This design was run with modified .lib files in place of the original ASAP7 PDK's. Gate delays, capacitances and power were changed (see the excerpt below), so these are not the results of the original ASAP7. The PDK's .lef, .gds and wire RC files are unchanged.

==> src/rtl/apb_cmd_bridge_pkg.sv <==
// Shared types for the APB command bridge.
//   apb_state_e : transfer FSM states (IDLE, SETUP, ACCESS)
//   apb_cmd_t   : one queued register command (write flag, address, write data)
//   rsp_data_sel: read data returned to the requester for a completed transfer
package apb_bridge_pkg;

    localparam int unsigned PKG_ADDR_W = 8;
    localparam int unsigned PKG_DATA_W = 8;

    typedef enum logic [1:0] {
        IDLE   = 2'd0,
        SETUP  = 2'd1,
        ACCESS = 2'd2
    } apb_state_e;

    typedef struct packed {
        logic                  write;
        logic [PKG_ADDR_W-1:0] addr;
        logic [PKG_DATA_W-1:0] wdata;
    } apb_cmd_t;

    // Writes carry no read data back; reads return what the slave drove.
    function automatic logic [PKG_DATA_W-1:0] rsp_data_sel(
        input logic                  write,
        input logic [PKG_DATA_W-1:0] prdata
    );
        logic [PKG_DATA_W-1:0] data;
        if (write) begin
            data = {PKG_DATA_W{1'b0}};
        end else begin
            data = prdata;
        end
        return data;
    endfunction

endpackage

==> src/rtl/apb_cmd_bridge_fifo.sv <==
// apb_cmd_fifo: synchronous command FIFO for the APB bridge.
// Ports:
//   clk, rst_n    clock, async active-low reset (flushes the queue)
//   push, wr_cmd  enqueue request and data (accepted when not full, or full with pop)
//   pop           dequeue the head (ignored when empty)
//   rd_cmd        current head entry
//   full, empty   occupancy flags
// Pointers carry one wrap bit above the address bits so full and empty are
// distinguishable when the address bits match.
module apb_cmd_fifo
    import apb_bridge_pkg::*;
#(
    parameter int unsigned DEPTH = 4
) (
    input  logic     clk,
    input  logic     rst_n,
    input  logic     push,
    input  apb_cmd_t wr_cmd,
    input  logic     pop,
    output apb_cmd_t rd_cmd,
    output logic     full,
    output logic     empty
);

    localparam int unsigned AW = $clog2(DEPTH);
    localparam logic [AW:0] PTR_ONE = {{AW{1'b0}}, 1'b1};

    logic [AW:0] wr_ptr_r;
    logic [AW:0] rd_ptr_r;
    apb_cmd_t    mem_r [DEPTH];
    logic        push_ok_s;
    logic        pop_ok_s;

    assign empty  = (wr_ptr_r == rd_ptr_r);
    assign full   = (wr_ptr_r[AW-1:0] == rd_ptr_r[AW-1:0]) && (wr_ptr_r[AW] != rd_ptr_r[AW]);
    assign rd_cmd = mem_r[rd_ptr_r[AW-1:0]];

    // Qualify requests against occupancy; a full FIFO may still push while popping.
    always_comb begin
        push_ok_s = 1'b0;
        pop_ok_s  = 1'b0;
        if (push && (!full || pop)) begin
            push_ok_s = 1'b1;
        end else begin
            push_ok_s = 1'b0;
        end
        if (pop && !empty) begin
            pop_ok_s = 1'b1;
        end else begin
            pop_ok_s = 1'b0;
        end
    end

    // Pointer and storage update.
    always_ff @(posedge clk or negedge rst_n) begin
        if (!rst_n) begin
            wr_ptr_r <= {(AW+1){1'b0}};
            rd_ptr_r <= {(AW+1){1'b0}};
            for (int i = 0; i < int'(DEPTH); i++) begin
                mem_r[i] <= '0;
            end
        end else begin
            if (push_ok_s) begin
                mem_r[wr_ptr_r[AW-1:0]] <= wr_cmd;
                wr_ptr_r                <= wr_ptr_r + PTR_ONE;
            end
            if (pop_ok_s) begin
                rd_ptr_r <= rd_ptr_r + PTR_ONE;
            end
        end
    end

endmodule

==> src/rtl/apb_cmd_bridge.sv <==
// apb_cmd_bridge: APB master that turns queued valid/ready register commands
// into APB SETUP/ACCESS transfers and returns one response per command.
// Ports:
//   pclk, presetn                 APB clock, async active-low reset
//   cmd_valid/ready/write/addr/wdata  command channel (into the FIFO)
//   rsp_valid/ready/rdata/err      response channel (single held entry)
//   busy                          any activity pending (FSM, FIFO or response)
//   psel/penable/pwrite/paddr/pwdata/prdata/pready  APB master port
// A transfer waiting on pready is abandoned after TIMEOUT ACCESS cycles
// (TIMEOUT = 0 disables this) and reported with rsp_err.
module apb_cmd_bridge
    import apb_bridge_pkg::*;
#(
    parameter int unsigned ADDR_W     = PKG_ADDR_W,
    parameter int unsigned DATA_W     = PKG_DATA_W,
    parameter int unsigned FIFO_DEPTH = 4,
    parameter int unsigned TIMEOUT    = 16
) (
    input  logic              pclk,
    input  logic              presetn,
    input  logic              cmd_valid,
    output logic              cmd_ready,
    input  logic              cmd_write,
    input  logic [ADDR_W-1:0] cmd_addr,
    input  logic [DATA_W-1:0] cmd_wdata,
    output logic              rsp_valid,
    input  logic              rsp_ready,
    output logic [DATA_W-1:0] rsp_rdata,
    output logic              rsp_err,
    output logic              busy,
    output logic              psel,
    output logic              penable,
    output logic              pwrite,
    output logic [ADDR_W-1:0] paddr,
    output logic [DATA_W-1:0] pwdata,
    input  logic [DATA_W-1:0] prdata,
    input  logic              pready
);

    localparam int unsigned CNT_W = (TIMEOUT > 32'd0) ? $clog2(TIMEOUT + 32'd1) : 1;
    localparam logic [CNT_W-1:0] CNT_ONE = CNT_W'(32'd1);
    localparam logic [CNT_W-1:0] CNT_MAX = {CNT_W{1'b1}};
    localparam logic [CNT_W-1:0] TO_LAST = (TIMEOUT > 32'd0) ? CNT_W'(TIMEOUT - 32'd1) : {CNT_W{1'b0}};

    apb_state_e        state_r;
    logic [CNT_W-1:0]  to_cnt_r;
    logic              psel_r;
    logic              penable_r;
    logic              pwrite_r;
    logic [ADDR_W-1:0] paddr_r;
    logic [DATA_W-1:0] pwdata_r;
    logic              rsp_valid_r;
    logic [DATA_W-1:0] rsp_rdata_r;
    logic              rsp_err_r;

    apb_cmd_t          cmd_in_s;
    apb_cmd_t          head_s;
    logic              fifo_full_s;
    logic              fifo_empty_s;
    logic              push_s;
    logic              pop_s;
    logic              timeout_hit_s;

    assign cmd_in_s = '{write: cmd_write, addr: cmd_addr, wdata: cmd_wdata};
    assign push_s   = cmd_valid && !fifo_full_s;

    apb_cmd_fifo #(
        .DEPTH (FIFO_DEPTH)
    ) u_fifo (
        .clk    (pclk),
        .rst_n  (presetn),
        .push   (push_s),
        .wr_cmd (cmd_in_s),
        .pop    (pop_s),
        .rd_cmd (head_s),
        .full   (fifo_full_s),
        .empty  (fifo_empty_s)
    );

    // Start a transfer only when the response slot is free (or being drained
    // this cycle), so a completing ACCESS never overwrites a held response.
    always_comb begin
        pop_s = 1'b0;
        if ((state_r == IDLE) && !fifo_empty_s && (!rsp_valid_r || rsp_ready)) begin
            pop_s = 1'b1;
        end else begin
            pop_s = 1'b0;
        end
    end

    // Timeout fires on the ACCESS cycle that would bring the wait count to TIMEOUT.
    always_comb begin
        timeout_hit_s = 1'b0;
        if ((TIMEOUT != 32'd0) && (to_cnt_r == TO_LAST)) begin
            timeout_hit_s = 1'b1;
        end else begin
            timeout_hit_s = 1'b0;
        end
    end

    // Transfer FSM, APB output registers, wait counter and response register.
    always_ff @(posedge pclk or negedge presetn) begin
        if (!presetn) begin
            state_r     <= IDLE;
            to_cnt_r    <= {CNT_W{1'b0}};
            psel_r      <= 1'b0;
            penable_r   <= 1'b0;
            pwrite_r    <= 1'b0;
            paddr_r     <= {ADDR_W{1'b0}};
            pwdata_r    <= {DATA_W{1'b0}};
            rsp_valid_r <= 1'b0;
            rsp_rdata_r <= {DATA_W{1'b0}};
            rsp_err_r   <= 1'b0;
        end else begin
            if (rsp_valid_r && rsp_ready) begin
                rsp_valid_r <= 1'b0;
            end
            case (state_r)
                IDLE: begin
                    if (pop_s) begin
                        state_r   <= SETUP;
                        psel_r    <= 1'b1;
                        penable_r <= 1'b0;
                        pwrite_r  <= head_s.write;
                        paddr_r   <= head_s.addr;
                        pwdata_r  <= head_s.wdata;
                        to_cnt_r  <= {CNT_W{1'b0}};
                    end
                end
                SETUP: begin
                    state_r   <= ACCESS;
                    penable_r <= 1'b1;
                end
                ACCESS: begin
                    if (pready) begin
                        // pready wins over a timeout landing on the same cycle.
                        state_r     <= IDLE;
                        psel_r      <= 1'b0;
                        penable_r   <= 1'b0;
                        rsp_valid_r <= 1'b1;
                        rsp_err_r   <= 1'b0;
                        rsp_rdata_r <= rsp_data_sel(pwrite_r, prdata);
                    end else if (timeout_hit_s) begin
                        state_r     <= IDLE;
                        psel_r      <= 1'b0;
                        penable_r   <= 1'b0;
                        rsp_valid_r <= 1'b1;
                        rsp_err_r   <= 1'b1;
                        rsp_rdata_r <= {DATA_W{1'b0}};
                    end else if (to_cnt_r != CNT_MAX) begin
                        to_cnt_r <= to_cnt_r + CNT_ONE;
                    end
                end
                default: begin
                    state_r   <= IDLE;
                    psel_r    <= 1'b0;
                    penable_r <= 1'b0;
                end
            endcase
        end
    end

    assign cmd_ready = !fifo_full_s;
    assign busy      = (state_r != IDLE) || !fifo_empty_s || rsp_valid_r;
    assign psel      = psel_r;
    assign penable   = penable_r;
    assign pwrite    = pwrite_r;
    assign paddr     = paddr_r;
    assign pwdata    = pwdata_r;
    assign rsp_valid = rsp_valid_r;
    assign rsp_rdata = rsp_rdata_r;
    assign rsp_err   = rsp_err_r;

endmodule

==> config.mk <==
export PLATFORM = asap7
export DESIGN_NAME = apb_cmd_bridge
export DESIGN_NICKNAME = d
export VERILOG_FILES = /design/src/rtl/apb_cmd_bridge_pkg.sv /design/src/rtl/apb_cmd_bridge_fifo.sv /design/src/rtl/apb_cmd_bridge.sv
export SDC_FILE = /design/constraint.sdc
export NUM_CORES = 1
export LEC_CHECK = 0
export BC_NLDM_LIB_FILES = /design/modified/asap7sc7p5t_AO_RVT_FF_nldm_211120.lib /design/modified/asap7sc7p5t_INVBUF_RVT_FF_nldm_220122.lib /design/modified/asap7sc7p5t_OA_RVT_FF_nldm_211120.lib /design/modified/asap7sc7p5t_SIMPLE_RVT_FF_nldm_211120.lib /design/modified/asap7sc7p5t_SEQ_RVT_FF_nldm_220123.lib
export BUFFER_PORTS_ARGS = -buffer_cell BUFx2_ASAP7_75t_R
export CAP_MARGIN = 20
export CORE_MARGIN = 1.5
export CORE_UTILIZATION = 39
export CORNER = BC
export CTS_BUF_LIST = BUFx8_ASAP7_75t_R BUFx16f_ASAP7_75t_R
export CTS_CLUSTER_DIAMETER = 25
export CTS_CLUSTER_SIZE = 28
export DETAILED_ROUTE_END_ITERATION = 10
export GPL_ROUTABILITY_DRIVEN = 0
export PLACE_DENSITY = 0.67
export SLEW_MARGIN = 10
export SYNTH_ARGS = -nofsm -noshare
export SYNTH_HDL_FRONTEND = slang
export SYNTH_SLANG_ARGS = --single-unit
export TNS_END_PERCENT = 1
==> constraint.sdc <==
# times in ps, capacitances in fF
create_clock -name pclk -period 150 [get_ports pclk]
set_clock_uncertainty 10 [all_clocks]
set_input_delay 7.5 -clock pclk [delete_from_list [all_inputs] [get_ports pclk]]
set_output_delay 7.5 -clock pclk [all_outputs]
set_load 1 [all_outputs]
==> asap7_excerpts/config.mk <==
# Some lines of asap7/config.mk
# The design's config.mk overrides what is set with ?=.
export DONT_USE_CELLS          = *x1p*_ASAP7* *xp*_ASAP7*
export DONT_USE_CELLS          += SDF* ICG*
export MIN_ROUTING_LAYER       ?= M2
export MIN_CLK_ROUTING_LAYER   ?= M4
export MAX_ROUTING_LAYER       ?= M7
==> asap7_excerpts/tech.lef <==
# Some lines of asap7/lef/asap7_tech_1x_201209.lef
LAYER M1
  TYPE ROUTING ;
  DIRECTION VERTICAL ;
  PITCH 0.036 ;
  WIDTH 0.018 ;
END M1
LAYER M2
  TYPE ROUTING ;
  DIRECTION HORIZONTAL ;
  WIDTH 0.018 ;
  PITCH 0.045 0.036 ;
END M2
LAYER M3
  TYPE ROUTING ;
  DIRECTION VERTICAL ;
  PITCH 0.036 ;
  WIDTH 0.018 ;
END M3
LAYER M4
  TYPE ROUTING ;
  DIRECTION HORIZONTAL ;
  PITCH 0.048 ;
  WIDTH 0.024 ;
END M4
LAYER M5
  TYPE ROUTING ;
  DIRECTION VERTICAL ;
  PITCH 0.048 ;
  WIDTH 0.024 ;
END M5
LAYER M6
  TYPE ROUTING ;
  DIRECTION HORIZONTAL ;
  PITCH 0.064 ;
  WIDTH 0.032 ;
END M6
LAYER M7
  TYPE ROUTING ;
  DIRECTION VERTICAL ;
  PITCH 0.064 ;
  WIDTH 0.032 ;
  TYPE ROUTING ;
  DIRECTION VERTICAL ;
END M7
# Some lines of asap7/lef/asap7sc7p5t_28_R_1x_220121a.lef
SITE asap7sc7p5t
  CLASS CORE ;
  SIZE 0.054 BY 0.270 ;
END asap7sc7p5t
==> asap7_excerpts/setRC.tcl <==
# Some lines of asap7/setRC.tcl
# kohm/um and fF/um, for estimates until the routed wires are extracted.
set_layer_rc -layer M2 -resistance 4.62311E-02 -capacitance 1.84542E-01
set_layer_rc -layer M3 -resistance 3.63251E-02 -capacitance 1.53955E-01
set_layer_rc -layer M4 -resistance 2.03083E-02 -capacitance 1.89434E-01
set_layer_rc -layer M5 -resistance 1.93005E-02 -capacitance 1.71593E-01
set_layer_rc -layer M6 -resistance 1.18619E-02 -capacitance 1.76146E-01
set_layer_rc -layer M7 -resistance 1.25311E-02 -capacitance 1.47030E-01
set_wire_rc -signal -resistance 3.23151E-02 -capacitance 1.73323E-01
set_wire_rc -clock -resistance 5.13971E-02 -capacitance 1.44549E-01
==> asap7_excerpts/modified/cells.lib <==
/* modified .lib (not the original values) */
/* Excerpt of the modified library that the flow read. Cells: for some kinds of gate, the type with
   the most total area after synthesis (run 1). It also covers part of the worst setup path after
   synthesis (run 1). Delay tables are given for some arcs of that path, cut to the rows and columns
   near its slews and loads. Of an arc's conditions, only those that set its delay on the path are
   kept. The other tables are samples, cut to their first index points. Units and nominal
   conditions, the same in each file, are given once. Other cells, attributes and tables are
   omitted. */
/* /design/modified/asap7sc7p5t_AO_RVT_FF_nldm_211120.lib (modified) */
library (asap7sc7p5t_AO_RVT_FF_nldm_211120) {
  delay_model : table_lookup;
  capacitive_load_unit (1,ff);
  leakage_power_unit : "1pW";
  time_unit : "1ps";
  voltage_unit : "1V";
  input_threshold_pct_fall : 50;
  input_threshold_pct_rise : 50;
  nom_voltage : 0.77;
  output_threshold_pct_fall : 50;
  output_threshold_pct_rise : 50;
  slew_lower_threshold_pct_fall : 10;
  slew_lower_threshold_pct_rise : 10;
  slew_upper_threshold_pct_fall : 90;
  slew_upper_threshold_pct_rise : 90;
  lu_table_template (delay_template_7x7_x1) {
    variable_1 : input_net_transition;
    variable_2 : total_output_net_capacitance;
  }
  cell (AO21x1_ASAP7_75t_R) {
    area : 0.08748;
    leakage_power () {
      value : 85.2957;
    }
    pin (Y) {
      direction : output;
      function : "(A1 * A2) + (B)";
    }
    pin (A1) {
      direction : input;
      capacitance : 0.663409;
    }
    pin (A2) {
      direction : input;
      capacitance : 0.678565;
    }
    pin (B) {
      direction : input;
      capacitance : 0.678875;
    }
  }
  cell (AO32x1_ASAP7_75t_R) {
    area : 0.11664;
    pin (Y) {
      direction : output;
      function : "(A1 * A2 * A3) + (B1 * B2)";
      timing () {
        related_pin : "A3";
        timing_sense : positive_unate;
        timing_type : combinational;
        when : "(A1 * A2 * B1 * !B2)";
        cell_fall (delay_template_7x7_x1) {
          index_1 ("5, 10");
          index_2 ("0.72, 1.44, 2.88");
          values ( \
            "14.1753, 15.781, 18.4488", \
            "14.9408, 16.55, 19.231" \
          );
        }
      }
    }
    pin (A1) {
      direction : input;
      capacitance : 0.594848;
    }
    pin (A2) {
      direction : input;
      capacitance : 0.502619;
    }
    pin (A3) {
      direction : input;
      capacitance : 0.553669;
    }
    pin (B1) {
      direction : input;
      capacitance : 0.519923;
    }
    pin (B2) {
      direction : input;
      capacitance : 0.474105;
    }
  }
}
/* /design/modified/asap7sc7p5t_INVBUF_RVT_FF_nldm_220122.lib (modified) */
library (asap7sc7p5t_INVBUF_RVT_FF_nldm_211120) {
  lu_table_template (delay_template_7x7_x1) {
    variable_1 : input_net_transition;
    variable_2 : total_output_net_capacitance;
  }
  cell (BUFx2_ASAP7_75t_R) {
    area : 0.0729;
    leakage_power () {
      value : 97.416;
    }
    pin (Y) {
      direction : output;
      function : "A";
    }
    pin (A) {
      direction : input;
      capacitance : 0.559731;
    }
  }
  cell (BUFx3_ASAP7_75t_R) {
    area : 0.08748;
    pin (Y) {
      direction : output;
      function : "A";
      timing () {
        related_pin : "A";
        timing_sense : positive_unate;
        timing_type : combinational;
        cell_fall (delay_template_7x7_x1) {
          index_1 ("5, 10, 20");
          index_2 ("5.76, 11.52");
          values ( \
            "12.0465, 15.5489", \
            "13.2206, 16.7243", \
            "15.4731, 18.9861" \
          );
        }
      }
    }
    pin (A) {
      direction : input;
      capacitance : 0.672708;
    }
  }
  cell (INVx1_ASAP7_75t_R) {
    area : 0.04374;
    leakage_power () {
      value : 37.1825;
    }
    pin (Y) {
      direction : output;
      function : "!A";
      timing () {
        related_pin : "A";
        timing_sense : negative_unate;
        timing_type : combinational;
        cell_rise (delay_template_7x7_x1) {
          index_1 ("5, 10, 20");
          index_2 ("0.72, 1.44");
          values ( \
            "2.98587, 4.12121", \
            "3.83558, 5.088", \
            "5.03808, 6.70167" \
          );
        }
      }
    }
    pin (A) {
      direction : input;
      capacitance : 0.540136;
    }
  }
}
/* /design/modified/asap7sc7p5t_OA_RVT_FF_nldm_211120.lib (modified) */
library (asap7sc7p5t_OA_RVT_FF_nldm_211120) {
  lu_table_template (delay_template_7x7_x1) {
    variable_1 : input_net_transition;
    variable_2 : total_output_net_capacitance;
  }
  power_lut_template (power_template_7x7_x1) {
    variable_1 : input_transition_time;
    variable_2 : total_output_net_capacitance;
  }
  cell (OAI22x1_ASAP7_75t_R) {
    area : 0.1458;
    leakage_power () {
      value : 92.4601;
    }
    pin (Y) {
      direction : output;
      function : "(!A1 * !A2) + (!B1 * !B2)";
      timing () {
        related_pin : "A1";
        timing_sense : negative_unate;
        timing_type : combinational;
        cell_rise (delay_template_7x7_x1) {
          index_1 ("5, 10, 20");
          index_2 ("0.72, 1.44, 2.88");
          values ( \
            "4.44881, 5.63756, 7.92984", \
            "5.1058, 6.29106, 8.61144", \
            "6.06744, 7.4685, 9.97464" \
          );
        }
      }
      internal_power () {
        related_pin : "B2";
        when : "(!A1 * A2 * !B1)";
        rise_power (power_template_7x7_x1) {
          index_1 ("5, 10");
          index_2 ("0.72, 1.44, 2.88");
          values ( \
            "0.907366, 0.909774, 0.915556", \
            "0.891817, 0.892561, 0.902716" \
          );
        }
      }
    }
    pin (A1) {
      direction : input;
      capacitance : 0.826372;
    }
    pin (A2) {
      direction : input;
      capacitance : 0.921281;
    }
    pin (B1) {
      direction : input;
      capacitance : 0.762029;
    }
    pin (B2) {
      direction : input;
      capacitance : 0.861989;
    }
  }
}
/* /design/modified/asap7sc7p5t_SIMPLE_RVT_FF_nldm_211120.lib (modified) */
library (asap7sc7p5t_SIMPLE_RVT_FF_nldm_250407) {
  lu_table_template (delay_template_7x7) {
    variable_1 : input_net_transition;
    variable_2 : total_output_net_capacitance;
  }
  power_lut_template (power_template_7x7) {
    variable_1 : input_transition_time;
    variable_2 : total_output_net_capacitance;
  }
  cell (AND3x1_ASAP7_75t_R) {
    area : 0.08748;
    cell_leakage_power : 105.106;
    leakage_power () {
      value : 105.106;
    }
    pin (Y) {
      direction : output;
      function : "(A * B * C)";
      timing () {
        related_pin : "A";
        timing_sense : positive_unate;
        timing_type : combinational;
        cell_rise (delay_template_7x7) {
          index_1 ("5, 10");
          index_2 ("0.72, 1.44, 2.88");
          values ( \
            "12.6672, 14.7259, 18.2413", \
            "13.677, 15.7243, 19.2343" \
          );
        }
      }
    }
    pin (A) {
      direction : input;
      capacitance : 0.476925;
    }
    pin (B) {
      direction : input;
      capacitance : 0.447086;
    }
    pin (C) {
      direction : input;
      capacitance : 0.471154;
    }
  }
  cell (NAND2x1_ASAP7_75t_R) {
    area : 0.08748;
    cell_leakage_power : 89.0878;
    leakage_power () {
      value : 89.0878;
    }
    pin (Y) {
      direction : output;
      function : "(!A) + (!B)";
      timing () {
        related_pin : "A";
        timing_sense : negative_unate;
        timing_type : combinational;
        cell_rise (delay_template_7x7) {
          index_1 ("5, 10");
          index_2 ("0.72, 1.44");
          values ( \
            "7.52229, 9.46448", \
            "9.11216, 11.066" \
          );
        }
      }
      internal_power () {
        related_pin : "B";
        rise_power (power_template_7x7) {
          index_1 ("5, 10, 20");
          index_2 ("0.72, 1.44");
          values ( \
            "0.277121, 0.302983", \
            "0.252751, 0.275189", \
            "0.244135, 0.257559" \
          );
        }
      }
    }
    pin (A) {
      direction : input;
      capacitance : 1.02503;
    }
    pin (B) {
      direction : input;
      capacitance : 1.02652;
    }
  }
  cell (NOR2x1_ASAP7_75t_R) {
    area : 0.08748;
    cell_leakage_power : 48.1665;
    leakage_power () {
      value : 48.1665;
    }
    pin (Y) {
      direction : output;
      function : "(!A * !B)";
      timing () {
        related_pin : "A";
        timing_sense : negative_unate;
        timing_type : combinational;
        cell_rise (delay_template_7x7) {
          index_1 ("5, 10, 20");
          index_2 ("0.72, 1.44");
          values ( \
            "3.77544, 4.82658", \
            "4.45359, 5.53828", \
            "5.32726, 6.62052" \
          );
        }
      }
    }
    pin (A) {
      direction : input;
      capacitance : 0.969602;
    }
    pin (B) {
      direction : input;
      capacitance : 0.982729;
    }
  }
  cell (OR4x1_ASAP7_75t_R) {
    area : 0.10206;
    cell_leakage_power : 82.631;
    leakage_power () {
      value : 82.631;
    }
    pin (Y) {
      direction : output;
      function : "(A) + (B) + (C) + (D)";
      timing () {
        related_pin : "D";
        timing_sense : positive_unate;
        timing_type : combinational;
        cell_fall (delay_template_7x7) {
          index_1 ("10, 20, 40");
          index_2 ("0.72, 1.44");
          values ( \
            "15.7634, 17.4888", \
            "16.6672, 18.3973", \
            "18.0931, 19.8599" \
          );
        }
      }
    }
    pin (A) {
      direction : input;
      capacitance : 0.676638;
    }
    pin (B) {
      direction : input;
      capacitance : 0.632054;
    }
    pin (C) {
      direction : input;
      capacitance : 0.630704;
    }
    pin (D) {
      direction : input;
      capacitance : 0.649356;
    }
  }
  cell (TIEHIx1_ASAP7_75t_R) {
    area : 0.04374;
    cell_leakage_power : 1.32321;
    leakage_power () {
      value : 1.32321;
    }
    pin (H) {
      direction : output;
      function : "1";
    }
  }
  cell (XNOR2x2_ASAP7_75t_R) {
    area : 0.16038;
    cell_leakage_power : 209.936;
    leakage_power () {
      value : 209.936;
    }
    pin (Y) {
      direction : output;
      function : "(A * B) + (!A * !B)";
      timing () {
        related_pin : "A";
        timing_sense : negative_unate;
        timing_type : combinational;
        when : "!B";
        cell_fall (delay_template_7x7) {
          index_1 ("20, 40");
          index_2 ("1.44, 2.88");
          values ( \
            "20.328, 22.1751", \
            "22.6617, 24.5091" \
          );
        }
      }
    }
    pin (A) {
      direction : input;
      capacitance : 0.952371;
    }
    pin (B) {
      direction : input;
      capacitance : 0.892619;
    }
  }
}
/* /design/modified/asap7sc7p5t_SEQ_RVT_FF_nldm_220123.lib (modified) */
library (asap7sc7p5t_SEQ_RVT_FF_nldm_220123) {
  lu_table_template (delay_template_7x7) {
    variable_1 : input_net_transition;
    variable_2 : total_output_net_capacitance;
  }
  power_lut_template (passive_power_template_7x1) {
    variable_1 : input_transition_time;
  }
  cell (DFFASRHQNx1_ASAP7_75t_R) {
    area : 0.37908;
    leakage_power () {
      value : 320.327;
    }
    pin (QN) {
      direction : output;
      function : "IQN";
      timing () {
        related_pin : "CLK";
        timing_sense : non_unate;
        timing_type : rising_edge;
        cell_rise (delay_template_7x7) {
          index_1 ("5, 10");
          index_2 ("2.88, 5.76");
          values ( \
            "45.3793, 54.8637", \
            "46.8767, 56.3592" \
          );
        }
      }
    }
    pin (CLK) {
      direction : input;
      capacitance : 0.472963;
      internal_power () {
        when : "(!D * !RESETN * !SETN * !QN)";
        rise_power (passive_power_template_7x1) {
          index_1 ("5, 10");
          values ( \
            "0.6021, 0.593388" \
          );
        }
      }
    }
    pin (D) {
      direction : input;
      capacitance : 0.586023;
    }
    pin (RESETN) {
      direction : input;
      capacitance : 0.754734;
    }
    pin (SETN) {
      direction : input;
      capacitance : 1.09459;
    }
    ff (IQN,IQNN) {
      clear : "!SETN";
      clocked_on : "CLK";
      next_state : "!D";
      preset : "!RESETN";
    }
  }
}
(results with the modified .lib)
=== After elaboration in Yosys (flattened, before gate mapping) ===
Index checks and enable logic that the tools add are counted.

* Flip-flop bits (word level): 110
* Input port bits: 30
* Output and inout port bits: 31
* Logic and storage cells: 103

* $add $sub $neg: 3
* Order comparisons: 3
* Eq/ne operators: 12
* Muxes and demuxes: 34
* Bitwise gates (word level): 3
* Reductions and logical operators: 24

{| class="wikitable"
|+ Operator list
! kind !! count
|-
| $bwmux W68 || 1
|-
| $mux W17 || 3
|-
| $bmux W17 S2 || 1
|-
| $demux W17 S2 || 1
|-
| $mux W8 || 3
|-
| $mux W5 || 4
|-
| $mux W1 || 14
|-
| $pmux W5 S2 || 1
|-
| $logic_and A1 B1 Y1 || 8
|-
| $add A3 B1 Y3 const B || 2
|-
| $ge A3 B3 Y1 const B || 2
|-
| $mux W2 || 3
|-
| $ne A2 B2 Y1 const B || 3
|-
| $not A2 Y3 || 2
|-
| $pmux W1 S3 || 2
|-
| $pmux W2 S3 || 1
|-
| $reduce_and A2 Y1 || 3
|-
| $reduce_bool A2 Y1 || 3
|-
| $add A5 B1 Y5 const B || 1
|-
| $eq A5 B4 Y1 const B || 1
|-
| $ne A5 B5 Y1 const B || 1
|-
| $reduce_and A5 Y1 || 1
|-
| $logic_or A1 B1 Y1 || 4
|-
| $eq A3 B3 Y1 || 1
|-
| 11 further kinds || 13
|}

=== Longest topological paths before layout ===
Gate-level depths: netlist (run 1).

* Depth after elaboration: 8
* Mapped depth: 7
* Depth with buffers taken out: 4

=== Hierarchy ===
From an unflattened synthesis (run 1), not the netlist that was laid out.

* Cells, all modules: 595
* Area, all modules: 82.319 µm²

{| class="wikitable"
|+ By module, submodules not included
! module !! times used !! cells each !! area each (µm²) !! sequential area each (µm²)
|-
| apb_cmd_fifo || 1 || 432 || 58.247 || 28.052
|-
| apb_cmd_bridge || 1 || 163 || 24.072 || 13.268
|}

=== Worst setup path before layout (run 1) ===
Ideal clock, no wire load.

* Path type: flip-flop to flip-flop
* Start point: register u_fifo.wr_ptr_r[0]
* End point: register u_fifo.rd_ptr_r[2]
* Library setup time: 14.2 ps
* Arrival time: 133.0 ps
* Data required time: 125.8 ps
* Setup slack: -7.2 ps
* Stages on the path, launching flop included: 6
* Path buffers: 1
* Period minus slack after synthesis: 157.2 ps
* Cells stage by stage: DFFASRHQNx1 > XNOR2x2 > AO32x1 > BUFx3 > OR4x1 > XOR2x2

* Longest elaborated chain between the ends: 7

{| class="wikitable"
|+ RTL lines
! what !! line !! source
|-
| start: declaration || apb_cmd_bridge_fifo.sv:28 || <nowiki>logic [AW:0] wr_ptr_r;</nowiki>
|-
| start signal: assignment || apb_cmd_bridge_fifo.sv:57 || <nowiki>wr_ptr_r <= {(AW+1){1'b0}};</nowiki>
|-
| start signal: assignment || apb_cmd_bridge_fifo.sv:65 || <nowiki>wr_ptr_r <= wr_ptr_r + PTR_ONE;</nowiki>
|-
| $eq A3 B3 Y1 (*) || apb_cmd_bridge_fifo.sv:34 || <nowiki>assign empty = (wr_ptr_r == rd_ptr_r);</nowiki>
|-
| $logic_not A1 Y1 (*) || apb_cmd_bridge_fifo.sv:47, apb_cmd_bridge.sv:84 ||
|-
| $logic_and A1 B1 Y1 (2 in series) || apb_cmd_bridge.sv:84 || <nowiki>if ((state_r == IDLE) && !fifo_empty_s && (!rsp_valid_r || rsp_ready)) begin</nowiki>
|-
| $mux W1 || apb_cmd_bridge.sv:84 ||
|-
| $logic_and A1 B1 Y1 (*) || apb_cmd_bridge_fifo.sv:47 || <nowiki>if (pop && !empty) begin</nowiki>
|-
| $mux W1 (*) || apb_cmd_bridge_fifo.sv:47 ||
|-
| end signal: assignment || apb_cmd_bridge_fifo.sv:58 || <nowiki>rd_ptr_r <= {(AW+1){1'b0}};</nowiki>
|-
| end signal: assignment || apb_cmd_bridge_fifo.sv:68 || <nowiki>rd_ptr_r <= rd_ptr_r + PTR_ONE;</nowiki>
|-
| end: declaration || apb_cmd_bridge_fifo.sv:29 || <nowiki>logic [AW:0] rd_ptr_r;</nowiki>
|}

Every way passes the cells marked *; elsewhere a longest branch is shown, timed or not.
A chain may end at the register's enable or synchronous reset.

=== Worst setup path in the final report (run 1) ===
* Start point: register u_fifo.rd_ptr_r[0]
* End point: register u_fifo.mem_r[58] (netlist name)

* Longest elaborated chain between the ends: 8
* Elaborated cells between the ends (all ways): 12
* Classes of those cells: 2 x eq/ne; 2 x mux; 8 x reduce/logical

{| class="wikitable"
|+ RTL lines
! what !! line !! source
|-
| $eq A3 B3 Y1 || apb_cmd_bridge_fifo.sv:34 ||
|-
| $logic_not A1 Y1 || apb_cmd_bridge.sv:84 ||
|-
| $logic_and A1 B1 Y1 (2 in series) || apb_cmd_bridge.sv:84 ||
|-
| $mux W1 || apb_cmd_bridge.sv:84 ||
|-
| $logic_or A1 B1 Y1 || apb_cmd_bridge_fifo.sv:42 || <nowiki>if (push && (!full || pop)) begin</nowiki>
|-
| $logic_and A1 B1 Y1 (*) || apb_cmd_bridge_fifo.sv:42 ||
|-
| $mux W1 (*) || apb_cmd_bridge_fifo.sv:42 ||
|-
| end signal: indexed assignment || apb_cmd_bridge_fifo.sv:64 || <nowiki>mem_r[wr_ptr_r[AW-1:0]] <= wr_cmd;</nowiki>
|-
| end: declaration || apb_cmd_bridge_fifo.sv:30 || <nowiki>apb_cmd_t mem_r [DEPTH];</nowiki>
|}

Marked as above.

=== The excerpt's cells in the synthesized netlist (run 1) ===
{| class="wikitable"
|+ Instances and area
! cell type !! count !! area of all instances (µm²)
|-
| DFFASRHQNx1 || 109 || 41.320
|-
| NAND2x1 || 69 || 6.036
|-
| OAI22x1 || 34 || 4.957
|-
| INVx1 || 91 || 3.980
|-
| AND3x1 || 38 || 3.324
|-
| AO21x1 || 36 || 3.149
|-
| OR4x1 || 20 || 2.041
|-
| BUFx2 || 26 || 1.895
|-
| XNOR2x2 || 6 || 0.962
|-
| BUFx3 || 6 || 0.525
|-
| AO32x1 || 2 || 0.233
|-
| NOR2x1 || 2 || 0.175
|-
| TIEHIx1 || 1 || 0.044
|-
| other types (18) || 106 || 12.349
|-
| total || 546 || 80.992
|}

=== Worst setup path after synthesis (run 1), arc by arc ===
Ideal clock, no wire load.

* Path type: flip-flop to flip-flop
* Launch clock arrival: 0.0 ps

{| class="wikitable"
|+ Arcs
! cell type !! arc !! transitions !! input slew (ps) !! fanout !! load capacitance (fF) !! arc delay (ps)
|-
| DFFASRHQNx1 || CLK->QN || rise->rise || 0.0 || 6 || 4.07 || 47.8
|-
| XNOR2x2 || A->Y || rise->fall || 33.5 || 2 || 0.99 || 21.3
|-
| AO32x1 || A3->Y || fall->fall || 5.7 || 3 || 2.21 || 17.3
|-
| BUFx3 || A->Y || fall->fall || 10.2 || 10 || 6.75 || 13.9
|-
| OR4x1 || D->Y || fall->fall || 10.5 || 1 || 0.95 || 16.3
|-
| XOR2x2 || B->Y || fall->rise || 6.7 || 1 || 0.59 || 16.4
|}

* Arrival time: 133.0 ps
* Data required time: 125.8 ps
* Setup slack: -7.2 ps

(results with the modified .lib)
==> flow_metrics.env, run 1 <==
export IMPL_async_flop_share_pct=100
export IMPL_routedWlPerCell_um=1.90
export IMPL_hold_viol=0
export IMPL_die_w_um=17.4
export IMPL_slew_violations=0
export IMPL_hold_start="cmd_addr[2]"
export IMPL_yosys_area_top_type="DFFASRHQNx1"
export IMPL_worstPathArrival_ps=158
export IMPL_cp_max_fo=5
export IMPL_grt_total_usage_pct=7.24
export IMPL_r2r_start="u_fifo.rd_ptr_r[0]$_DFFE_PN0P_"
export IMPL_r2r_slack_ps=-2
export IMPL_cp_end_kind="register"
export IMPL_seq_area_frac_synth_pct=51.0
export IMPL_numCtsBuffers=9
export IMPL_fin_crit_ps=152
export IMPL_p_per_area_nw_per_um2=80600
export IMPL_nets=871
export IMPL_place_inst=827
export IMPL_core_area_um2=202
export IMPL_r2r_end="u_fifo.mem_r[58]$_DFFE_PN0P_"
export IMPL_cts_root_buf="BUFx8"
export IMPL_drt_wl_total_um=1800
export IMPL_grt_max_degree=33
export IMPL_hold_depth=6
export IMPL_ios=61
export IMPL_synthCells=546
export IMPL_start_util_pct=40.2
export IMPL_setup_violations_final=30
export IMPL_status="finished with violations"
export IMPL_rsz0062_at_grt="true"
export IMPL_hold_end="u_fifo.mem_r[44]$_DFFE_PN0P_"
export IMPL_overflow=0
export IMPL_min_path_type="in2reg"
export IMPL_cts_sinks=109
export IMPL_fp_dieH_um=17.4
export IMPL_r2r_cells=7
export IMPL_h_tree_depth=3
export IMPL_power_leakage_nw=64.7
export IMPL_ys_types=31
export IMPL_ir_drop_uv=21000
export IMPL_dr_pass1_iters=4
export IMPL_synth_area_leaders="DFFASRHQNx1 51%, NAND2x1 7.5%, OAI22x1 6.1%"
export IMPL_diodes=0
export IMPL_syn_avg_cell_area_um2=0.148
export IMPL_cts_tree="built"
export IMPL_violations="setup timing"
export IMPL_yosysTopAreaCellShare_pct=51.0
export IMPL_route_detailed_drc=0
export IMPL_fmax_ghz=6.60
export IMPL_cp_required_ps=156
export IMPL_first_global_vias=5863
export IMPL_min_period_over_period_pct=101
export IMPL_first_iter_violations=121
export IMPL_timing_final_ws_setup_ps=-1.57
export IMPL_maxSlewHeadroom_pct=82.0
export IMPL_clkLatencyLatePin_ps=31
export IMPL_syn_cell_area_um2=81.0
export IMPL_row_count=52
export IMPL_tightest_slew_ps=57.6
export IMPL_startpoint_type="register"
export IMPL_synth_ff_type="DFFASRHQNx1"
export IMPL_stdcell_count=950
export IMPL_synth_seq_cells=109
export IMPL_finalSetupTns_ps=-19.3
export IMPL_drive_above_1_share_pct=37.5
export IMPL_yosysWarnings=1
export IMPL_worstSetupPathType="reg2reg"
export IMPL_final_common_cell="BUFx2"
export IMPL_viasPerCell=6.60
export IMPL_clk_pin_slew_worst_paths_ps=11
export IMPL_vias=6274
export IMPL_ant_nets=0
export IMPL_grt_pass1_wl_um=2870
export IMPL_layout_common_cells="164 x BUFx2, 109 x DFFASRHQNx1, 109 x TIEHIx1, 91 x INVx1, 69 x NAND2x1"
export IMPL_clock_path_buffers=2
export IMPL_area_growth_pct=30.2
export IMPL_hpwl_um=1300
export IMPL_maxCapViolCount=0
export IMPL_numPortBuffers=60
export IMPL_die_area_um2=303
[routing by layer]
| metal | wire [um] | up-vias | global-route usage (%) |
|---|---|---|---|
| M1 | - | 2310 | - |
| M3 | 916 | 390 | 15.0 |
| M4 | 160 | 50 | 1.42 |
| M2 | 678 | 3524 | 16.8 |
| M5 | 46 | 0 | 1.93 |
| M7 | 0 | - | 0 |
| M6 | 0 | 0 | 0 |
[worst max path at each step]
| stage | start | to | slack, ps | depth (start not counted) |
|---|---|---|---|---|
| 4_1_cts | state_r[1]$_DFFE_PN0P_ | busy | -1 | 5 |
| 5_1_grt | u_fifo.wr_ptr_r[1]$_DFFE_PN0P_ | u_fifo.mem_r[39]$_DFFE_PN0P_ | -5 | 7 |
| 3_5_place_dp | u_fifo.rd_ptr_r[1]$_DFFE_PN0P_ | pwdata[3]$_DFFE_PN0P_ | -3 | 6 |
| 2_1_floorplan | u_fifo.wr_ptr_r[0]$_DFFE_PN0P_ | u_fifo.mem_r[53]$_DFFE_PN0P_ | -3 | 6 |
| 6_report | u_fifo.rd_ptr_r[0]$_DFFE_PN0P_ | u_fifo.mem_r[58]$_DFFE_PN0P_ | -2 | 7 |
| 3_3_place_gp | u_fifo.rd_ptr_r[1]$_DFFE_PN0P_ | pwdata[3]$_DFFE_PN0P_ | -0.7 | 6 |
[area by class of cell]
type	count	area, um2
clock buffers	10	1.75
clock inverters	6	0.539
fillers	970	96.3
inverters	91	3.98
multi-input cells	305	32.2
flip-flops and latches	109	41.3
well taps	104	3.03
tie cells	109	4.77
repair buffers	216	17.8
[critical path, cell delays in order (launching register included)]
cell and delay [ps]:
DFFASRHQNx1 37, BUFx3 13, XOR2x2 18, OA31x2 15
BUFx6f 11, BUFx3 10, AND3x1 14, AO21x2 7
[cells by family after synthesis]
| kind of cell | Yosys count | share of synthesized area (%) |
|---|---|---|
| AOI/OAI and AO/OA | 143 | 20.3 |
| xor gates and xnor gates | 11 | 2.21 |
| buffers and inverters | 131 | 9.31 |
| DFF | 109 | 51.0 |
| other | 1 | 0.0540 |
| and+or+nand+nor | 151 | 17.1 |
[stage by stage]
step / utilization, % / hold slack (ps) / power (mW) / setup slack (ps) / area [um2]
6_report: 52.3 / 0.869 / 8.49 / -1.57 / 105
3_3_place_gp: 47.1 / 0.0800 / 7.58 / -0.720 / 94.9
5_1_grt: 52.3 / 0.389 / 8.71 / -4.94 / 105
3_5_place_dp: 47.1 / 0.564 / 7.65 / -3.37 / 94.9
4_1_cts: 52.1 / 0.0730 / 8.45 / -1.17 / 105
2_1_floorplan: - / -19.1 / 6.91 / -2.64 / 85.8
[Yosys cell counts, types with 4 or more instances]
cell and count:
INVx1 91, AND2x2 5, OA21x2 20, AO21x2 9, BUFx6f 7, DFFASRHQNx1 109, AND4x1 10, BUFx3 6
NAND2x1 69, XNOR2x2 6, OR3x1 4, OAI22x1 34, OR4x1 20, OA211x2 35, BUFx2 26, AO21x1 36
AND3x1 38
[power breakdown]
| part | internal (mW) | total, mW | switching (mW) | leakage [nW] |
|---|---|---|---|---|
| logic | 2.55 | 4.18 | 1.63 | 41.6 |
| clock network | 0.340 | 0.707 | 0.367 | 2.17 |
| registers | 3.33 | 3.60 | 0.272 | 21.0 |
| total | 6.22 | 8.49 | 2.27 | 64.7 |
[flip-flops by register name, indices dropped and copies added (netlist names)]
register and flops:
pwrite 1, u_fifo.rd_ptr_r 3, to_cnt_r 5, rsp_err 1, psel 1, u_fifo.wr_ptr_r 3, paddr 8, pwdata 8
u_fifo.mem_r 68, rsp_rdata 8, state_r 2, rsp_valid 1
[timing repair]
| action | in CTS | in global routing |
|---|---|---|
| pin swaps | 6 | 39 |
| hold buffers | 104 | 0 |
| endpoints found under the hold margin | 157 | 0 |
| setup endpoints to repair | 56 | 79 |
| setup buffers | 2 | 0 |
| cloned | 0 | 1 |
| gates resized for setup | 3 | 8 |
Power figures use the tool's default switching activity.
==> inputs of run 2 (changes only) <==
CTS_BUF_LIST = unset   (was BUFx8_ASAP7_75t_R BUFx16f_ASAP7_75t_R)
PLACE_DENSITY = 0.65   (was 0.67)
clock period = 190 ps   (was 150 ps; I/O delays follow)
(results with the modified .lib)
==> run 2 against run 1 <==
Against the previous run: the run still ends with setup timing unresolved; combinational power shrank 24%; critical path depth shrank 1; die area is the same; routed wire length grew 1.9%; total power shrank 23%; largest power group unchanged.
==> flow_metrics.env, run 2 (synthesis gave the netlist of run 1 again) <==
export IMPL_status="finished with violations"
export IMPL_violations="setup timing"
export IMPL_fin_crit_ps=192
export IMPL_drt_m2_wl_um=703
export IMPL_overflow=0
export IMPL_final_common_cell="BUFx2"
export IMPL_rsz0062_at_grt="true"
export IMPL_maxSlewHeadroom_pct=72.4
export IMPL_postLayoutCellArea_um2=105
export IMPL_power_share_clock_pct=7.8
export IMPL_vias=6294
export IMPL_dp_slack_ps=13.2
export IMPL_drive_above_1_share_pct=38.2
export IMPL_h_tree_depth=3
export IMPL_route_detailed_drc=0
export IMPL_clk_pin_slew_worst_paths_ps=16
export IMPL_p_int_mw=4.78
export IMPL_core_area_um2=202
export IMPL_dr_pass1_iters=4
export IMPL_finalSetupTns_ps=-3.70
export IMPL_setup_violations_final=3
export IMPL_min_path_type="in2reg"
export IMPL_finish_utilization_pct=51.9
export IMPL_timing_final_ws_setup_ps=-1.97
export IMPL_first_iter_violations=171
export IMPL_cts_sinks=109
export IMPL_wl_m3_um=909
export IMPL_maxCapViolCount=0
export IMPL_cp_max_fo=23
export IMPL_fp_dieH_um=17.4
export IMPL_hold_viol=0
export IMPL_nets=886
export IMPL_ant_nets=0
export IMPL_clkLatencyLatePin_ps=36
export IMPL_hold_end="u_fifo.wr_ptr_r[0]$_DFFE_PN0P_"
export IMPL_grt_max_degree=48
export IMPL_routedWlPerCell_um=1.90
export IMPL_cts_root_buf="BUFx4"
export IMPL_fmax_ghz=5.21
export IMPL_worstSetupPathType="reg2reg"
export IMPL_min_period_over_period_pct=101
export IMPL_grt_total_usage_pct=7.37
export IMPL_drt_wl_total_um=1840
export IMPL_tightest_slew_ps=88.4
export IMPL_ios=61
export IMPL_worstPathArrival_ps=204
export IMPL_die_w_um=17.4
export IMPL_die_area_um2=303
export IMPL_r2r_start="u_fifo.rd_ptr_r[1]$_DFFE_PN0P_"
export IMPL_fin_hold_ws_ps=0.548
export IMPL_grt_pass1_wl_um=2920
export IMPL_first_global_vias=5789
export IMPL_diodes=0
export IMPL_p_per_area_nw_per_um2=62400
export IMPL_numCtsBuffers=9
export IMPL_top_register="u_fifo.mem_r"
export IMPL_numPortBuffers=60
export IMPL_netSwitchingFraction_pct=26.9
export IMPL_viasPerCell=6.52
export IMPL_combinationalPowerShare_pct=48.3
export IMPL_slew_violations=0
export IMPL_seq_power_share_pct=43.8
export IMPL_r2r_end="u_fifo.mem_r[0]$_DFFE_PN0P_"
export IMPL_power_leakage_nw=62.6
export IMPL_start_util_pct=40.2
export IMPL_ir_drop_uv=16100
export IMPL_cp_end_kind="register"
export IMPL_hpwl_um=1210
export IMPL_area_growth_pct=29.3
export IMPL_cts_tree="built"
export IMPL_switchingPower_mw=1.75
export IMPL_cp_required_ps=202
export IMPL_dpl_cell_area_um2=91.1
export IMPL_startpoint_type="register"
export IMPL_row_count=52
export IMPL_largest_reg_flops=68
export IMPL_r2r_slack_ps=-2
export IMPL_clock_path_buffers=2
export IMPL_hold_depth=4
export IMPL_hold_start="cmd_valid"
export IMPL_layout_common_cells="207 x BUFx2, 109 x DFFASRHQNx1, 109 x TIEHIx1, 92 x INVx1, 69 x NAND2x1"
export IMPL_r2r_cells=6
export IMPL_m4_length_um=185
==> run 2: worst max path at each step <==
| stage | from | to | slack (ps) | cells after the start |
|---|---|---|---|---|
| floorplan | u_fifo.wr_ptr_r[0]$_DFFE_PN0P_ | u_fifo.rd_ptr_r[2]$_DFFE_PN0P_ | 33 | 5 |
| global placement | u_fifo.wr_ptr_r[0]$_DFFE_PN0P_ | u_fifo.mem_r[53]$_DFFE_PN0P_ | 15 | 4 |
| detailed placement | u_fifo.wr_ptr_r[0]$_DFFE_PN0P_ | u_fifo.mem_r[55]$_DFFE_PN0P_ | 13 | 4 |
| CTS | u_fifo.wr_ptr_r[1]$_DFFE_PN0P_ | u_fifo.mem_r[3]$_DFFE_PN0P_ | 1 | 7 |
| global route | u_fifo.rd_ptr_r[1]$_DFFE_PN0P_ | u_fifo.mem_r[0]$_DFFE_PN0P_ | -4 | 6 |
| finish | u_fifo.rd_ptr_r[1]$_DFFE_PN0P_ | u_fifo.mem_r[0]$_DFFE_PN0P_ | -2 | 6 |
==> run 2: metal layers <==
metal | up-vias | track usage, % | share of wire [%]
M7 | - | 0 | 0
M6 | 0 | 0 | 0
M1 | 2339 | - | -
M3 | 381 | 14.8 | 49
M4 | 40 | 1.64 | 10
M2 | 3534 | 17.7 | 38
M5 | 0 | 1.70 | 2.1
==> run 2: cell type report <==
type	count	area [um2]
multi-input combinational	305	32.1
inverter	91	3.98
sequential	109	41.3
fill	1099	97.0
tie	109	4.77
clock inverter	3	0.219
timing repair buffer	231	17.5
clock buffer	13	1.74
tap	104	3.03
==> run 2: through the flow <==
stage	cells	total power, mW
after floorplan	654	5.45
after global placement	794	5.75
after detailed placement	794	5.78
after CTS	953	6.46
after global routing	965	6.70
final	965	6.53
==> run 2: power by group through the flow <==
| stage | Clock (mW) | Sequential [mW] | Combinational (mW) |
|---|---|---|---|
| after floorplan | 0 | 2.87 | 2.58 |
| after global placement | 0 | 2.90 | 2.84 |
| after detailed placement | 0 | 2.91 | 2.87 |
| after CTS | 0.517 | 2.87 | 3.08 |
| after global routing | 0.545 | 2.88 | 3.28 |
| final | 0.512 | 2.86 | 3.16 |
==> run 2: worst max-delay path, cell delays in order (launching register included) <==
cell and delay [ps]:
DFFASRHQNx1 58, XOR2x1 20, OA31x2 22, AND3x1 18
BUFx3 17, OAI22x1 9, BUFx2 10
==> run 2: what timing repair did <==
action / CTS / global route
setup buffers: 0 / 8
hold buffers: 143 / 4
gates resized for setup: 0 / 1
endpoints found under the hold margin: 197 / 4
setup endpoints to repair: 0 / 14
==> inputs of run 3 (changes only) <==
SYNTH_HIERARCHICAL = 1   (was unset)
SYNTH_MINIMUM_KEEP_SIZE = 0   (was unset)
(results with the modified .lib)
==> run 3 against run 2 <==
Against the previous run: the run still ends with setup timing unresolved; worst setup slack gained 0.42 ps; critical path depth grew 4; sequential cell count is the same; core utilization shrank 0.42 points; worst hold slack gained 1.1 ps; die area grew 1.4%; critical path type unchanged; highest routed layer unchanged.
==> flow_metrics.env, run 3 <==
export IMPL_status="finished with violations"
export IMPL_violations="setup timing"
export IMPL_viasPerCell=6.24
export IMPL_ios=61
export IMPL_netlist_top_cells_count="112 x INVx1, 109 x DFFASRHQNx1, 67 x AO21x1"
export IMPL_power_leakage_nw=67.1
export IMPL_setup_violations_final=11
export IMPL_synth_area_leaders="DFFASRHQNx1 50%, AO21x1 7.1%, AND3x1 6.3%"
export IMPL_die_w_um=17.5
export IMPL_min_period_over_period_pct=101
export IMPL_p_per_area_nw_per_um2=64500
export IMPL_core_area_um2=207
export IMPL_area_growth_pct=29.5
export IMPL_rsz0062_at_grt="true"
export IMPL_cts_tree="built"
export IMPL_synth_compound_area_share_pct=19.1
export IMPL_vias=6226
export IMPL_fin_crit_ps=192
export IMPL_clk_pin_slew_worst_paths_ps=20
export IMPL_startpoint_type="register"
export IMPL_worstPathArrival_ps=204
export IMPL_timing_final_ws_setup_ps=-1.55
export IMPL_synthCells=595
export IMPL_synth_xor_xnor_area_share_pct=1.95
export IMPL_grt_total_usage_pct=7.22
export IMPL_stdcell_count=998
export IMPL_first_global_vias=5718
export IMPL_nets=917
export IMPL_yosysWarnings=33
export IMPL_drive_above_1_share_pct=38.3
export IMPL_maxSlewHeadroom_pct=59.4
export IMPL_ys_types=31
export IMPL_yosysTopAreaCellShare_pct=50.2
export IMPL_numCtsBuffers=9
export IMPL_clkLatencyLatePin_ps=37
export IMPL_seq_area_frac_synth_pct=50.2
export IMPL_clock_path_buffers=2
export IMPL_overflow=0
export IMPL_postLayoutCellArea_um2=107
export IMPL_row_count=53
export IMPL_hold_viol=0
export IMPL_slew_violations=0
export IMPL_min_path_type="in2reg"
export IMPL_diodes=0
export IMPL_grt_max_degree=71
export IMPL_top_register="u_fifo/mem_r"
export IMPL_layout_common_cells="172 x BUFx2, 111 x INVx1, 109 x DFFASRHQNx1, 109 x TIEHIx1, 67 x AO21x1"
export IMPL_synth_most_common_cell="INVx1"
export IMPL_ant_nets=0
export IMPL_die_area_um2=307
export IMPL_hpwl_um=1220
export IMPL_cp_max_fo=10
export IMPL_synth_simple_gate_area_share_pct=17.7
export IMPL_cp_required_ps=203
export IMPL_routedWlPerCell_um=1.80
export IMPL_largest_reg_flops=68
export IMPL_first_iter_violations=190
export IMPL_synth_comb_area_leader="compound AO/OA/AOI/OAI gates"
export IMPL_final_common_cell="BUFx2"
export IMPL_yosys_area_top_type="DFFASRHQNx1"
export IMPL_synthAdderAreaFrac_pct=0
export IMPL_worstSetupPathType="reg2reg"
export IMPL_fp_dieH_um=17.5
export IMPL_syn_cell_area_um2=82.3
export IMPL_syn_avg_cell_area_um2=0.138
export IMPL_synth_seq_cells=109
export IMPL_numPortBuffers=60
export IMPL_start_util_pct=39.7
export IMPL_dr_pass1_iters=4
export IMPL_async_flop_share_pct=100
export IMPL_cts_sinks=109
export IMPL_ir_drop_uv=17200
export IMPL_synth_ff_type="DFFASRHQNx1"
export IMPL_place_inst=866
export IMPL_route_detailed_drc=0
export IMPL_grt_pass1_wl_um=2900
export IMPL_fmax_ghz=5.22
export IMPL_nFillCells=1108
export IMPL_cts_root_buf="BUFx4"
export IMPL_tightest_slew_ps=130
export IMPL_maxCapViolCount=0
export IMPL_h_tree_depth=3
export IMPL_drt_wl_total_um=1800
export IMPL_dpl_cell_area_um2=94.6
export IMPL_cp_end_kind="register"
run 3: changes by cell type after synthesis, sizes merged, moves of 21 or more:
cell   delta
NOR2     +36
OAI22    -32
AO21     +68
INV      +22
NAND2    -48
AND3     +21
run 3: worst max-delay path: stages (launching register included):
cell and delay, ps:
DFFASRHQNx1 46, XOR2x2 17, OR3x1 13, INVx1 5, INVx1 3, AND4x1 12
OR4x2 23, BUFx6f 11, NAND2x2 7, BUFx6f 10, AO21x2 11
run 3: logic make-up (layout without fill, tap and decap cells):
logic type,Yosys count,count (layout)
xor+xnor,10,10
flops,109,109
compound gates,159,159
buf+inv,154,344
simple gates,161,161
other cells,2,109
run 3: per-layer routing:
layer,global-route usage [%],wire [um],vias up
M4,1.37,161,30
M1,-,-,2399
M7,0,0,-
M2,18.5,741,3408
M5,1.71,35,0
M6,0,0,0
M3,13.8,859,389
run 3: power by group:
part	internal [mW]	switching [mW]
clock	0.335	0.294
sequential	2.56	0.205
combinational	2.16	1.32
total	5.06	1.82
run 3: timing repair:
item	4_1_cts	5_1_grt
pin swaps	0	26
resized for setup	1	15
cloned	0	1
hold buffers	107	5
setup endpoints to repair	7	73
setup buffers	0	3
endpoints found under the hold margin	119	5
run 3: area by class of cell:
| type | instances | area, um2 | area share [%] |
|---|---|---|---|
| Inverter | 113 | 4.97 | 4.66 |
| Multi-Input combinational cell | 330 | 32.2 | 30.2 |
| Tie cell | 109 | 4.77 | 4.47 |
| Clock inverter | 2 | 0.671 | 0.629 |
| Timing Repair Buffer | 215 | 17.3 | 16.2 |
| Sequential cell | 109 | 41.3 | 38.8 |
| Clock buffer | 14 | 2.29 | 2.15 |
| Tap cell | 106 | 3.09 | 2.90 |
run 3: metrics by stage:
stage | power, mW | utilization (%) | TNS, ps | hold slack, ps | setup slack, ps
CTS | 6.80 | 50.9 | 0 | 0.0710 | 0.176
detailed placement | 6.11 | 45.7 | 0 | 7.57 | 3.31
finish | 6.87 | 51.5 | -7.66 | 1.62 | -1.55
global route | 7.06 | 51.5 | -99.0 | 0.313 | -4.11
floorplan | 5.72 | - | -1258 | -17.1 | -21.0
global placement | 6.08 | 45.7 | 0 | 7.22 | 2.93
run 3: final timing paths:
path / from / to / slack [ps] / cells past startpoint
max in group asynchronous: presetn / u_fifo/mem_r[45]$_DFFE_PN0P_ / 134 / 6
max reg2reg: u_fifo/wr_ptr_r[2]$_DFFE_PN0P_ / u_fifo/mem_r[27]$_DFFE_PN0P_ / -2 / 10
min in group asynchronous: presetn / u_fifo/mem_r[36]$_DFFE_PN0P_ / 7 / 6
min: cmd_addr[2] / u_fifo/mem_r[44]$_DFFE_PN0P_ / 2 / 6
max: u_fifo/wr_ptr_r[2]$_DFFE_PN0P_ / u_fifo/mem_r[27]$_DFFE_PN0P_ / -2 / 10
min reg2reg: to_cnt_r[4]$_DFFE_PN0P_ / to_cnt_r[4]$_DFFE_PN0P_ / 24 / 1
